==> src/rtl/in_debounce_if.sv <==
// Signal bundle between the raw-input conditioner and its consumer.
// The master drives the raw input and observes the conditioned outputs.
interface in_debounce_if;
  logic       in_async;
  logic       db_level;
  logic       db_rise;
  logic       db_fall;
  logic [7:0] glitch_cnt;

  modport master (
    output in_async,
    input  db_level, db_rise, db_fall, glitch_cnt
  );

  modport slave (
    input  in_async,
    output db_level, db_rise, db_fall, glitch_cnt
  );
endinterface

==> src/rtl/in_debounce.sv <==
// Synchronizes a raw asynchronous input, rejects pulses shorter than the hold
// time, and presents a clean level, one-cycle edge strobes and a glitch count.
module in_debounce #(
  parameter int SYNC_STAGES     = 2,
  parameter int DEBOUNCE_CYCLES = 4,
  parameter int CNT_W           = 16
) (
  input  logic          clk,
  input  logic          rst_n,
  in_debounce_if.slave  db_io
);

  typedef enum logic [1:0] {
    STABLE_LO = 2'd0,
    WAIT_HI   = 2'd1,
    STABLE_HI = 2'd2,
    WAIT_LO   = 2'd3
  } state_t;

  localparam logic [CNT_W-1:0] CNT_LAST = CNT_W'(DEBOUNCE_CYCLES - 1);

  logic [SYNC_STAGES-1:0] sync_q;
  logic                   sync_s;
  state_t                 state_q, state_d;
  logic [CNT_W-1:0]       cnt_q, cnt_d;
  logic                   level_q, level_d;
  logic                   rise_q, rise_d;
  logic                   fall_q, fall_d;
  logic [7:0]             glitch_q, glitch_d;

  assign sync_s = sync_q[SYNC_STAGES-1];

  always_ff @(posedge clk) begin
    if (!rst_n) begin
      sync_q   <= '0;
      state_q  <= STABLE_LO;
      cnt_q    <= '0;
      level_q  <= 1'b0;
      rise_q   <= 1'b0;
      fall_q   <= 1'b0;
      glitch_q <= 8'd0;
    end else begin
      sync_q   <= {sync_q[SYNC_STAGES-2:0], db_io.in_async};
      state_q  <= state_d;
      cnt_q    <= cnt_d;
      level_q  <= level_d;
      rise_q   <= rise_d;
      fall_q   <= fall_d;
      glitch_q <= glitch_d;
    end
  end

  // A WAIT state aborted by the old level counts as one rejected transition.
  always_comb begin
    state_d  = state_q;
    cnt_d    = cnt_q;
    level_d  = level_q;
    rise_d   = 1'b0;
    fall_d   = 1'b0;
    glitch_d = glitch_q;
    case (state_q)
      STABLE_LO: begin
        if (sync_s) begin
          state_d = WAIT_HI;
          cnt_d   = CNT_W'(1);
        end
      end
      WAIT_HI: begin
        if (!sync_s) begin
          state_d = STABLE_LO;
          cnt_d   = '0;
          if (glitch_q != 8'hFF) glitch_d = glitch_q + 8'd1;
        end else if (cnt_q == CNT_LAST) begin
          state_d = STABLE_HI;
          cnt_d   = '0;
          level_d = 1'b1;
          rise_d  = 1'b1;
        end else begin
          cnt_d = cnt_q + CNT_W'(1);
        end
      end
      STABLE_HI: begin
        if (!sync_s) begin
          state_d = WAIT_LO;
          cnt_d   = CNT_W'(1);
        end
      end
      WAIT_LO: begin
        if (sync_s) begin
          state_d = STABLE_HI;
          cnt_d   = '0;
          if (glitch_q != 8'hFF) glitch_d = glitch_q + 8'd1;
        end else if (cnt_q == CNT_LAST) begin
          state_d = STABLE_LO;
          cnt_d   = '0;
          level_d = 1'b0;
          fall_d  = 1'b1;
        end else begin
          cnt_d = cnt_q + CNT_W'(1);
        end
      end
      default: begin
        state_d = STABLE_LO;
        cnt_d   = '0;
      end
    endcase
  end

  assign db_io.db_level   = level_q;
  assign db_io.db_rise    = rise_q;
  assign db_io.db_fall    = fall_q;
  assign db_io.glitch_cnt = glitch_q;

endmodule

==> src/flat_wrapper.sv <==
// flat-port wrapper written by rule: the top's interface ports become plain ports
module in_debounce_flat 
#(
  parameter int SYNC_STAGES     = 2,
  parameter int DEBOUNCE_CYCLES = 4,
  parameter int CNT_W           = 16
)
  (clk, rst_n, db_io_in_async, db_io_db_level, db_io_db_rise, db_io_db_fall, db_io_glitch_cnt);
  in_debounce_if db_io_i ();
  input  logic clk;
  input  logic rst_n;
  input wire logic [$bits(db_io_i.in_async)-1:0] db_io_in_async;
  output wire logic [$bits(db_io_i.db_level)-1:0] db_io_db_level;
  output wire logic [$bits(db_io_i.db_rise)-1:0] db_io_db_rise;
  output wire logic [$bits(db_io_i.db_fall)-1:0] db_io_db_fall;
  output wire logic [$bits(db_io_i.glitch_cnt)-1:0] db_io_glitch_cnt;
  assign db_io_i.in_async = db_io_in_async;
  assign db_io_db_level = db_io_i.db_level;
  assign db_io_db_rise = db_io_i.db_rise;
  assign db_io_db_fall = db_io_i.db_fall;
  assign db_io_glitch_cnt = db_io_i.glitch_cnt;
  in_debounce #(.SYNC_STAGES(SYNC_STAGES), .DEBOUNCE_CYCLES(DEBOUNCE_CYCLES), .CNT_W(CNT_W)) u_core (.clk(clk), .rst_n(rst_n), .db_io(db_io_i));
endmodule
==> config.mk <==
export PLATFORM = ihp-sg13g2
export DESIGN_NAME = in_debounce_flat
export DESIGN_NICKNAME = d
export VERILOG_FILES = /design/src/rtl/in_debounce_if.sv /design/src/rtl/in_debounce.sv /design/src/flat_wrapper.sv
export SDC_FILE = /design/constraint.sdc
export NUM_CORES = 1
export LEC_CHECK = 0
export BUFFER_PORTS_ARGS = -buffer_cell sg13g2_buf_2
export CORE_MARGIN = 25
export CORE_UTILIZATION = 60
export DETAILED_ROUTE_END_ITERATION = 6
export PLACE_DENSITY_LB_ADDON = 0.08
export SLEW_MARGIN = 10
export SYNTH_ARGS = -nofsm -noshare
export SYNTH_HDL_FRONTEND = slang
export SYNTH_SLANG_ARGS = --single-unit
==> constraint.sdc <==
create_clock -name clk -period 2.7 [get_ports clk]
set_input_delay 0.54 -clock clk [delete_from_list [all_inputs] [get_ports clk]]
set_output_delay 0.54 -clock clk [all_outputs]
set_load 0.01 [all_outputs]
After elaboration in Yosys (flattened, before gate mapping)
Index checks and enable logic that the tools add are counted.

word-level totals
  register bits after elaboration = 31
  input bits = 3

operators by class
  add/subtract/negate cells = 2
  equality and inequality tests = 15
  muxes and demuxes = 23
  bitwise operators = 2
  reductions and logical operators = 8

operators with widths
  kind                                                               count
  16-bit two-way mux                                                 5
  16-bit one-hot mux with 4 select lines                             1
  8-bit two-way mux                                                  3
  16-bit by 1-bit adder with 16-bit output (second input constant)   1
  16-bit by 2-bit == test with 1-bit output (second input constant)  1
  8-bit one-hot mux with 2 select lines                              1
  2-bit two-way mux                                                  6
  2-bit by 1-bit != test with 1-bit output (second input constant)   5
  8-bit by 1-bit adder with 8-bit output (second input constant)     1
  8-bit != test (second input constant)                              1
  2-bit one-hot mux with 4 select lines                              1
  2-bit != test (second input constant)                              3
  3-bit AND reduction                                                2
  1-bit two-way mux                                                  5
  5-bit AND reduction                                                1
  2-bit == test (second input constant)                              2
  4-bit AND reduction                                                1
  3-bit by 1-bit != test with 1-bit output (second input constant)   1
  3-bit != test (second input constant)                              1
  3-bit OR reduction                                                 1
  2-bit by 1-bit == test with 1-bit output (second input constant)   1
  2-bit zero test                                                    1
  1-bit NOT                                                          2
  1-bit one-hot mux with 2 select lines                              1
  2 further kinds                                                    2

Longest topological paths before layout
Gate-level depths: netlist of run 1.

  depth after elaboration = 4
  mapped depth = 6
  depth with buffers taken out = 4

Worst setup path after synthesis of run 1
No wires, ideal clock.

  kind = input to register
  start = in rst_n
  end = reg u_core.cnt_q[14]
  setup time = 0.120 ns
  data arrival time = 1.075 ns
  required time = 2.580 ns
  slack = 1.505 ns
  stages = 4
  path buffers = 0
  cells stage by stage = nor2b_1 > nand2_1 > a221oi_1 > nand2b_1

RTL lines
  what                  line                RTL
  from (decl)           flat_wrapper.sv:11  input logic rst_n;
  to (signal assigned)  in_debounce.sv:45   cnt_q <= cnt_d;
  to (decl)             in_debounce.sv:25   logic [CNT_W-1:0] cnt_q, cnt_d;

Final worst setup path of run 1
  start = reg u_core.cnt_q[3]
  end = reg u_core.cnt_q[15]

on the way
  cells in the longest elaborated chain, start to end = 4
  elaborated cells on any way between the ends = 6
  those cells by class = add/sub: 1; eq/ne: 1; mux: 4

RTL lines
  what                                                                                                          line                                  RTL
  16-bit by 1-bit adder with 16-bit output / 16-bit by 2-bit == test with 1-bit output (equally long branches)  n/a
  16-bit two-way mux (*)                                                                                        in_debounce.sv:73, in_debounce.sv:93
  16-bit two-way mux (on tied branches)                                                                         in_debounce.sv:89, in_debounce.sv:69
  16-bit one-hot mux with 4 select lines (*)                                                                    in_debounce.sv:61                     case (state_q)

Mark *: on every way between the ends. The rest lies on a longest branch, timed or not.
A chain may end at the register's enable or synchronous reset.

==> results.yml, run 1 <==
run_status:
  status: "completed"
pwr:
  switching_share_pct: 14.3
  power_density_nw_per_um2: 243
  p_leak_nw: 90.5
  power_mw: 0.879
  vdd_ir_drop_max_uv: 2290
  comb_power_share_pct: 2.9
  power_switching_mw: 0.126
  p_clk_share_pct: 25.9
  p_int_mw: 0.753
  seqPwrFrac_pct: 71.2
floorplanning:
  start_util_pct: 64.5
  die_height_um: 122
  die_w_um: 122
  die-area_sq_um: 15000
  core_sq_um: 4870
  fp-row-count: 18
  tap_cells: 0
  io_pins: 14
worst_setup_path:
  crit-reg2reg-launch: "u_core.cnt_q[3]$_SDFFE_PN0P_"
  critPathCaptureType: "flip-flop"
  crit_family: "simple AND/OR/NAND/NOR gates"
  crit_path_top_delay_cell: "nand4_1"
  critical_path_arrival_ns: 1.47
  path_buf_inv: 0
  worst_path_largest_cell_delay_ns: 0.39
  crit_path_cell_trace: "nand4_1 > nor4_2 > and4_1 > o21ai_1"
  worst_setup_path_start_kind: "flip-flop"
  reg2regPathDepth: 4
  r2r_end: "u_core.cnt_q[15]$_SDFFE_PN0P_"
  critPathMaxFanout: 6
  crit_required_ns: 2.79
  cp.depth: 4
  setup.worst_path.class: "flip-flop to flip-flop"
  worstSetupEndpoint: "u_core.cnt_q[15]$_SDFFE_PN0P_"
  cp-startpoint: "u_core.cnt_q[3]$_SDFFE_PN0P_"
  ff2ff_setup_slack_ns: 1.32
yosys:
  avgSynthCellArea_sq_um: 15.9
  synth_seq_area_share_pct: 48.4
  syn-cell-area_sq_um: 3140
  ys_ff_latch: 31
  yosys_warnings: 1
  synthCells: 197
  ys_types: 30
cts:
  ctsHtreeMaxLevel: 3
  cts_tree: "built"
  cts_hold_repair.buffers: 0
  insertion_delay_ns: 0.22
  post_cts_resized: 0
  clk_pin_slew_ns: 0.03
  numCtsBuffers: 9
  cts_sinks: 31
  clock-root-buffer: "buf_4"
  clock_tree.buffer_depth: 2
  cts_setup_buffers: 0
global_route:
  grt_usage_pct: 5.47
  grt_max_degree: 9
  grt-ovfl-total: 0
  grt_pass1_vias: 1584
  grt_pass1_wl_mm: 9.04
  antenna_found_initial: 0
placement:
  routabilityCongestion: 0.464
  dpl.cell_count: 242
  io_buffer_count: 13
  dpl.hpwl_mm: 4.14
drt:
  drt-vias-per-instance: 6.10
  drtAntennaViolNets: 0
  num_vias: 1536
  drc: 0
  wl_per_cell_um: 21.1
  drt-initial-drc-count: 101
  first_pass_iters: 4
  routed_wirelength_mm: 5.33
worst_hold_path:
  hp-class: "flip-flop to flip-flop"
timing:
  worst_slew_pin_slew_ns: 0.406
  period_needed_ns: 1.38
  finalHoldViolCount: 0
  max_slew_margin_pct: 83.8
  finalMaxSlewViolations: 0
  setup_viol: 0
  tns_ns: 0
  fanout_violations: 0
  hold_ws_ns: 0.269
  min_period_over_period_pct: 50.9
  skew_ns: 0.00607
  rsz0062_at_grt: "no"
  max_freq_ghz: 0.727
cells_and_area:
  layout.cells.non_filler: 252
  drive_gt1_share_pct: 10.3
  final_cell_mix: "dfrbpq_1, tiehi, nor2_1"
  area_growth_pct: 15.3
  finish.net_count: 256
  diodes: 0
flow_run:
  maxCapViolCount: 0
-- synth_stat cells --
cell	instances	area [sq um]
a21o_1	5	63.5
nand2_1	11	79.8
nor3_2	1	16.3
o21ai_1	13	118
a22oi_1	4	43.4
xor2_1	2	29.0
nor4_2	2	43.5
nand2_2	1	10.9
mux2_1	5	90.7
nor2_1	17	123
buf_1	3	21.8
nor4_1	8	87.1
nand3b_1	1	12.7
inv_1	10	54.4
and4_1	2	29.0
dfrbpq_1	31	1520
xnor2_1	3	43.5
or2_1	1	9.07
buf_2	4	36.3
and2_1	14	127
nand3_1	13	118
and3_1	1	12.7
a21oi_1	7	63.5
tiehi	1	7.26
nor3_1	11	99.8
or3_1	4	50.8
nand2b_1	5	45.4
nor2b_1	4	36.3
a221oi_1	2	29.0
nand4_1	11	120
-- area by class of cell --
type                       instances  area [sq um]
clock inverter                     1          5.44
tie                               31           225
sequential                        31          1520
inverter                          10          54.4
timing repair buffer              22           183
clock buffer                       9           131
multi-input combinational        148          1500
fill                             238          1250
-- flip-flops by register name, indices dropped and copies added (netlist names) --
name and count:
u_core.db_io.db_fall 1, u_core.cnt_q 16, u_core.sync_q 2, u_core.state_q 2, u_core.db_io.db_rise 1, u_core.db_io.db_level 1
u_core.db_io.glitch_cnt 8
-- routing by layer --
| metal | GRT usage [%] | wire length [um] | vias to the layer above |
|---|---|---|---|
| Metal1 | - | - | 806 |
| Metal2 | 14.0 | 2770 | 679 |
| Metal3 | 8.49 | 2370 | 51 |
| Metal4 | 0.0322 | 193 | 0 |
| Metal5 | 0 | 0 | - |
-- power by group through the flow --
stage | logic, mW | registers, mW | clock network [mW]
after CTS | 0.0242 | 0.626 | 0.232
after detailed placement | 0.0240 | 0.633 | 0
after global routing | 0.0288 | 0.626 | 0.251
after floorplan | 0.0181 | 0.632 | 0
after global placement | 0.0234 | 0.633 | 0
final | 0.0251 | 0.626 | 0.228
-- how the worst min path moves through the flow --
stage | from | endpoint | slack [ns] | depth (start not counted)
floorplan | u_core.sync_q[0]$_SDFF_PN0_ | u_core.sync_q[1]$_SDFF_PN0_ | 0.25 | 1
global placement | u_core.sync_q[0]$_SDFF_PN0_ | u_core.sync_q[1]$_SDFF_PN0_ | 0.26 | 1
detailed placement | u_core.sync_q[0]$_SDFF_PN0_ | u_core.sync_q[1]$_SDFF_PN0_ | 0.26 | 1
CTS | u_core.sync_q[0]$_SDFF_PN0_ | u_core.sync_q[1]$_SDFF_PN0_ | 0.27 | 1
global route | u_core.sync_q[0]$_SDFF_PN0_ | u_core.sync_q[1]$_SDFF_PN0_ | 0.28 | 1
finish | u_core.sync_q[0]$_SDFF_PN0_ | u_core.sync_q[1]$_SDFF_PN0_ | 0.27 | 1
-- per-stage QoR --
step                setup slack, ns  utilization (%)  instance area, sq um
global route                   1.21             74.4                  3620
CTS                            1.34             74.4                  3620
global placement               1.31             71.6                  3480
detailed placement             1.28             71.6                  3480
floorplan                      1.50                -                  3360
finish                         1.32             74.4                  3620
-- cells by family after synthesis --
logic type / share of synthesized area [%]
multiplexers: 2.89
AND/OR/NAND/NOR: 32.5
buffers and inverters: 3.58
other: 0.231
flip-flops: 48.4
AO/OA/AOI/OAI: 10.1
XOR/XNOR: 2.31
-- worst reg2reg max path, stage by stage, from the launching register on --
cell      delay, ns
dfrbpq_1       0.24
nand4_1        0.39
nor4_2         0.34
and4_1         0.22
o21ai_1        0.07
Note: power is estimated with default switching activity, not from simulation.
==> run 2: changes to the inputs <==
--- a/config.mk
+++ b/config.mk
@@ -7,7 +7,7 @@
 export LEC_CHECK = 0
 export BUFFER_PORTS_ARGS = -buffer_cell sg13g2_buf_2
 export CORE_MARGIN = 25
-export CORE_UTILIZATION = 60
+export CORE_UTILIZATION = 53
 export DETAILED_ROUTE_END_ITERATION = 6
 export PLACE_DENSITY_LB_ADDON = 0.08
 export SLEW_MARGIN = 10
==> constraint.sdc (replaced) <==
create_clock -name clk -period 1.2 [get_ports clk]
set_input_delay 0.24 -clock clk [delete_from_list [all_inputs] [get_ports clk]]
set_output_delay 0.24 -clock clk [all_outputs]
set_load 0.01 [all_outputs]
==> run 2 against run 1 <==
Effect of this change:
- global-route usage is essentially flat
- design area increased by 5.5%
- worst hold slack got worse by 0.095 ns
- worst setup slack got worse by 1.2 ns
- register-to-register slack worse by 1.2 ns
- critical path depth increased by 2
- sequential share of layout area decreased by 2.1 points
- core utilization fell by 4.7 points
- critical endpoint is now u_core.cnt_q[6]$_SDFFE_PN0P_
==> results.yml, run 2 (same netlist as run 1, synthesis figures left out) <==
drt:
  num_vias: 1639
  wl_per_cell_um: 21.3
  drt-vias-per-instance: 6.00
  drtAntennaViolNets: 0
  routed_wirelength_mm: 5.81
  first_pass_iters: 4
  drc: 0
  drt-initial-drc-count: 103
placement:
  routabilityCongestion: 0.480
  dp_slack_ns: 0.0258
  io_buffer_count: 13
  dpl.hpwl_mm: 4.43
worst_setup_path:
  setup.worst_path.class: "flip-flop to flip-flop"
  crit_path_cell_trace: "xnor2_1 > buf_2 > nand2_1 > buf_1 > o21ai_1 > a21o_1"
  critical_path_arrival_ns: 1.22
  critPathCaptureType: "flip-flop"
  worst_setup_path_start_kind: "flip-flop"
  worst_path_largest_cell_delay_ns: 0.25
  crit-reg2reg-launch: "u_core.state_q[1]$_SDFFE_PN0P_"
  critPathMaxFanout: 8
  crit_path_top_delay_cell: "dfrbpq_1"
  cp-startpoint: "u_core.state_q[1]$_SDFFE_PN0P_"
  crit_required_ns: 1.31
global_route:
  grt_pass1_wl_mm: 9.56
  grt-ovfl-total: 0
  antenna_found_initial: 0
  grt_pass1_vias: 1604
  grt_usage_pct: 5.43
  grt_max_degree: 9
floorplanning:
  tap_cells: 0
  fp-row-count: 19
  io_pins: 14
  die_w_um: 127
  die-area_sq_um: 16100
  die_height_um: 127
  start_util_pct: 57.3
  core_sq_um: 5480
cells_and_area:
  mostFrequentLayoutCell: "tiehi"
  diodes: 0
  area_growth_pct: 21.5
  finish.net_count: 277
  largest_register: "u_core.cnt_q"
  largest_register_ffs: 16
  final_cell_mix: "tiehi, dfrbpq_1, buf_1"
  num-fill-cells: 266
  drive_gt1_share_pct: 13.2
timing:
  worst_slew_pin_slew_ns: 0.204
  skew_ns: 0.00671
  rsz0062_at_grt: "no"
  setup_viol: 0
  period_needed_ns: 1.11
  max_freq_ghz: 0.900
  finalHoldViolCount: 0
  finalMaxSlewViolations: 0
  tns_ns: 0
  fanout_violations: 0
  min_period_over_period_pct: 92.6
  max_slew_margin_pct: 91.9
  setup_ws_ns: 0.0888
cts:
  clock-root-buffer: "buf_4"
  clock_tree.buffer_depth: 2
  numCtsBuffers: 9
  ctsHtreeMaxLevel: 3
  cts_sinks: 31
  clk_pin_slew_ns: 0.04
  cts_tree: "built"
  insertion_delay_ns: 0.23
worst_hold_path:
  hp-class: "input port to flip-flop"
  min_from: "db_io_in_async"
pwr:
  p_leak_nw: 122
  vdd_ir_drop_max_uv: 4890
  power_density_nw_per_um2: 524
run_status:
  status: "completed"
flow_run:
  maxCapViolCount: 0
==> run 2: changes by cell type in the layout (fill, tap and decap cells not counted) <==
cell / previous run / this run
buf_1: 9 / 23
buf_2: 13 / 18
buf_4: 9 / 10
buf_8: 0 / 1
dfrbpq_1: 31 / 30
dfrbpq_2: 0 / 1
nor2_1: 17 / 16
nor2_2: 0 / 1
nor3_1: 11 / 10
nor3_2: 1 / 2
==> run 2: layer usage <==
metal   global-route usage, %  wire length, um  up-vias
Metal5                      0                0        -
Metal4                      0              274        0
Metal3                   7.94             2500       40
Metal2                   14.5             3030      748
Metal1                      -                -      851
==> run 2: stage by stage <==
step	total power, mW	cells	hold WS [ns]	util [%]	area (sq um)
after detailed placement	1.48	257	0.279	65.6	3600
final	2.00	273	0.173	69.6	3820
after global placement	1.48	257	0.268	65.6	3600
after CTS	2.01	267	0.171	68.1	3730
after floorplan	1.46	227	0.249	-	3360
after global routing	2.08	273	0.150	69.6	3820
==> run 2: final cells by class <==
| type | count | area [sq um] | area share [%] |
|---|---|---|---|
| Tie cell | 31 | 225 | 5.89 |
| Clock inverter | 1 | 5.44 | 0.143 |
| Timing Repair Buffer | 43 | 368 | 9.65 |
| Clock buffer | 9 | 131 | 3.42 |
| Sequential cell | 31 | 1520 | 39.8 |
| Multi-Input combinational cell | 148 | 1510 | 39.6 |
| Inverter | 10 | 54.4 | 1.43 |
==> run 2: final timing paths <==
path | to | slack, ns | cells after the start
worst min register to register | u_core.sync_q[1]$_SDFF_PN0_ | 0.28 | 1
worst min-delay path | u_core.sync_q[0]$_SDFF_PN0_ | 0.17 | 2
worst max-delay path | u_core.cnt_q[6]$_SDFFE_PN0P_ | 0.09 | 6
worst max register to register | u_core.cnt_q[6]$_SDFFE_PN0P_ | 0.09 | 6
==> run 2: power breakdown <==
part           total, mW  switching, mW  internal (mW)
clock              0.529          0.253          0.276
combinational     0.0636         0.0444         0.0192
sequential          1.41        0.00453           1.40
total               2.00          0.302           1.70
==> run 2: critical path: cells and delay by family (launching register included) <==
family | cells | cell delay, ns
DFF | 1 | 0.25
buffers and inverters | 2 | 0.28
xor gates and xnor gates | 1 | 0.14
AOI/OAI and AO/OA | 2 | 0.17
and+or+nand+nor | 1 | 0.15
==> run 2: timing repair <==
item                                    4_1_cts  5_1_grt
gates resized for setup                       0        5
hold buffers                                  0        0
endpoints found under the setup margin        0       14
setup buffers                                 0        6
hold endpoints to repair                      0        0
==> run 3: changes to the inputs <==
--- a/config.mk
+++ b/config.mk
@@ -7,7 +7,7 @@
 export LEC_CHECK = 0
 export BUFFER_PORTS_ARGS = -buffer_cell sg13g2_buf_2
 export CORE_MARGIN = 25
-export CORE_UTILIZATION = 53
+export CORE_UTILIZATION = 60
 export DETAILED_ROUTE_END_ITERATION = 6
 export PLACE_DENSITY_LB_ADDON = 0.08
 export SLEW_MARGIN = 10
==> constraint.sdc (replaced) <==
create_clock -name clk -period 1.4 [get_ports clk]
set_input_delay 0.28 -clock clk [delete_from_list [all_inputs] [get_ports clk]]
set_output_delay 0.28 -clock clk [all_outputs]
set_load 0.01 [all_outputs]
==> run 3 against run 2 <==
Effect of this change:
- total power decreased by 15%
- critical path depth decreased by 1
- first-iteration DRC count increased by 18%
- largest power group unchanged
- via count decreased by 4.1%
- worst setup slack improved by 0.042 ns
- cell count decreased by 6.2%
==> results.yml, run 3 (same netlist as run 1, synthesis figures left out) <==
placement:
  routabilityCongestion: 0.464
  dp_slack_ns: 0.169
  dpl.cell_count: 246
  io_buffer_count: 13
  dpl.hpwl_mm: 4.31
worst_setup_path:
  critPathCaptureType: "flip-flop"
  ff2ff_setup_slack_ns: 0.13
  critical_path_arrival_ns: 1.36
  crit_required_ns: 1.49
  reg2regPathDepth: 5
  setup.worst_path.class: "flip-flop to flip-flop"
  worst_setup_path_start_kind: "flip-flop"
  critPathMaxFanout: 8
  crit-reg2reg-launch: "u_core.state_q[1]$_SDFFE_PN0P_"
  r2r_end: "u_core.cnt_q[12]$_SDFFE_PN0P_"
pwr:
  p_leak_nw: 90.1
  power_density_nw_per_um2: 464
  vdd_ir_drop_max_uv: 5440
  power_mw: 1.69
drt:
  metal2_length_mm: 2.97
  metal4RoutedLength_um: 328
  drtAntennaViolNets: 0
  num_vias: 1571
  first_pass_iters: 4
  drt-vias-per-instance: 6.14
  routed_wirelength_mm: 5.65
  drc: 0
  drt-initial-drc-count: 122
  wl_per_cell_um: 22.1
  wl_metal3_mm: 2.33
cells_and_area:
  drive_gt1_share_pct: 10.2
  finish.net_count: 260
  largest_register: "u_core.cnt_q"
  fin_util_pct: 75.0
  final_cell_mix: "dfrbpq_1, tiehi, nor2_1"
  area_growth_pct: 16.2
  diodes: 0
  largest_register_ffs: 16
  layout.cells.non_filler: 256
worst_hold_path:
  min_path_cells: 2
  min_to: "u_core.sync_q[0]$_SDFF_PN0_"
  hp-class: "input port to flip-flop"
  min_from: "db_io_in_async"
global_route:
  grt_pass1_wl_mm: 9.10
  grt_max_degree: 9
  grt-ovfl-total: 0
  antenna_found_initial: 0
  grt_usage_pct: 5.59
  grt_pass1_vias: 1509
cts:
  clk_pin_slew_ns: 0.04
  clock_tree.buffer_depth: 2
  cts_sinks: 31
  ctsHtreeMaxLevel: 3
  cts_hold_repair.buffers: 0
  clock-root-buffer: "buf_4"
  insertion_delay_ns: 0.21
  cts_setup_buffers: 0
  post_cts_resized: 0
  numCtsBuffers: 9
  cts_tree: "built"
timing:
  skew_ns: 0.00385
  worst_slew_pin_slew_ns: 0.290
  min_period_over_period_pct: 90.6
  fanout_violations: 0
  setup_ws_ns: 0.131
  max_freq_ghz: 0.788
  max_slew_margin_pct: 88.4
  tns_ns: 0
  setup_viol: 0
  rsz0062_at_grt: "no"
  finalMaxSlewViolations: 0
  finalHoldViolCount: 0
  period_needed_ns: 1.27
floorplanning:
  io_pins: 14
  die_w_um: 122
  start_util_pct: 64.5
  core_sq_um: 4870
  fp-row-count: 18
  tap_cells: 0
  die-area_sq_um: 15000
  die_height_um: 122
run_status:
  status: "completed"
flow_run:
  maxCapViolCount: 0
run 3: worst max path at each step:
stage	from	end	slack, ns
after floorplan	u_core.state_q[1]$_SDFFE_PN0P_	u_core.cnt_q[14]$_SDFFE_PN0P_	0.35
after global placement	u_core.state_q[1]$_SDFFE_PN0P_	u_core.cnt_q[14]$_SDFFE_PN0P_	0.24
after detailed placement	u_core.state_q[1]$_SDFFE_PN0P_	u_core.cnt_q[12]$_SDFFE_PN0P_	0.17
after CTS	u_core.state_q[1]$_SDFFE_PN0P_	u_core.cnt_q[12]$_SDFFE_PN0P_	0.16
after global routing	u_core.state_q[1]$_SDFFE_PN0P_	u_core.cnt_q[12]$_SDFFE_PN0P_	0.06
final	u_core.state_q[1]$_SDFFE_PN0P_	u_core.cnt_q[12]$_SDFFE_PN0P_	0.13
run 3: area by class of cell:
| type | count | area (sq um) |
|---|---|---|
| clock inverters | 1 | 5.44 |
| inverters | 10 | 54.4 |
| fillers | 232 | 1220 |
| tie cells | 31 | 225 |
| repair buffers | 26 | 212 |
| flip-flops and latches | 31 | 1520 |
| clock buffers | 9 | 131 |
| multi-input cells | 148 | 1500 |
run 3: critical path, stage by stage, from the launching register on:
cell	delay (ns)
dfrbpq_1	0.25
xnor2_1	0.14
buf_1	0.20
nand2_1	0.26
a221oi_1	0.20
nand2b_1	0.10
run 3: power by group:
part | switching (mW) | internal [mW] | total (mW)
combinational | 0.0363 | 0.0136 | 0.0500
sequential | 0.00487 | 1.20 | 1.21
clock | 0.199 | 0.237 | 0.435
total | 0.240 | 1.45 | 1.69
run 3: through the flow:
step	cell area (sq um)	hold WS, ns
after global routing	3650	0.206
after detailed placement	3510	0.260
final	3650	0.220
after floorplan	3360	0.249
after global placement	3510	0.255
after CTS	3650	0.213
run 3: per-layer routing:
| metal | vias up | track usage (%) | share of wire [%] |
|---|---|---|---|
| Metal1 | 820 | - | - |
| Metal2 | 677 | 15.1 | 53 |
| Metal3 | 72 | 8.00 | 41 |
| Metal4 | 2 | 0.161 | 5.8 |
| Metal5 | - | 0 | 0.44 |
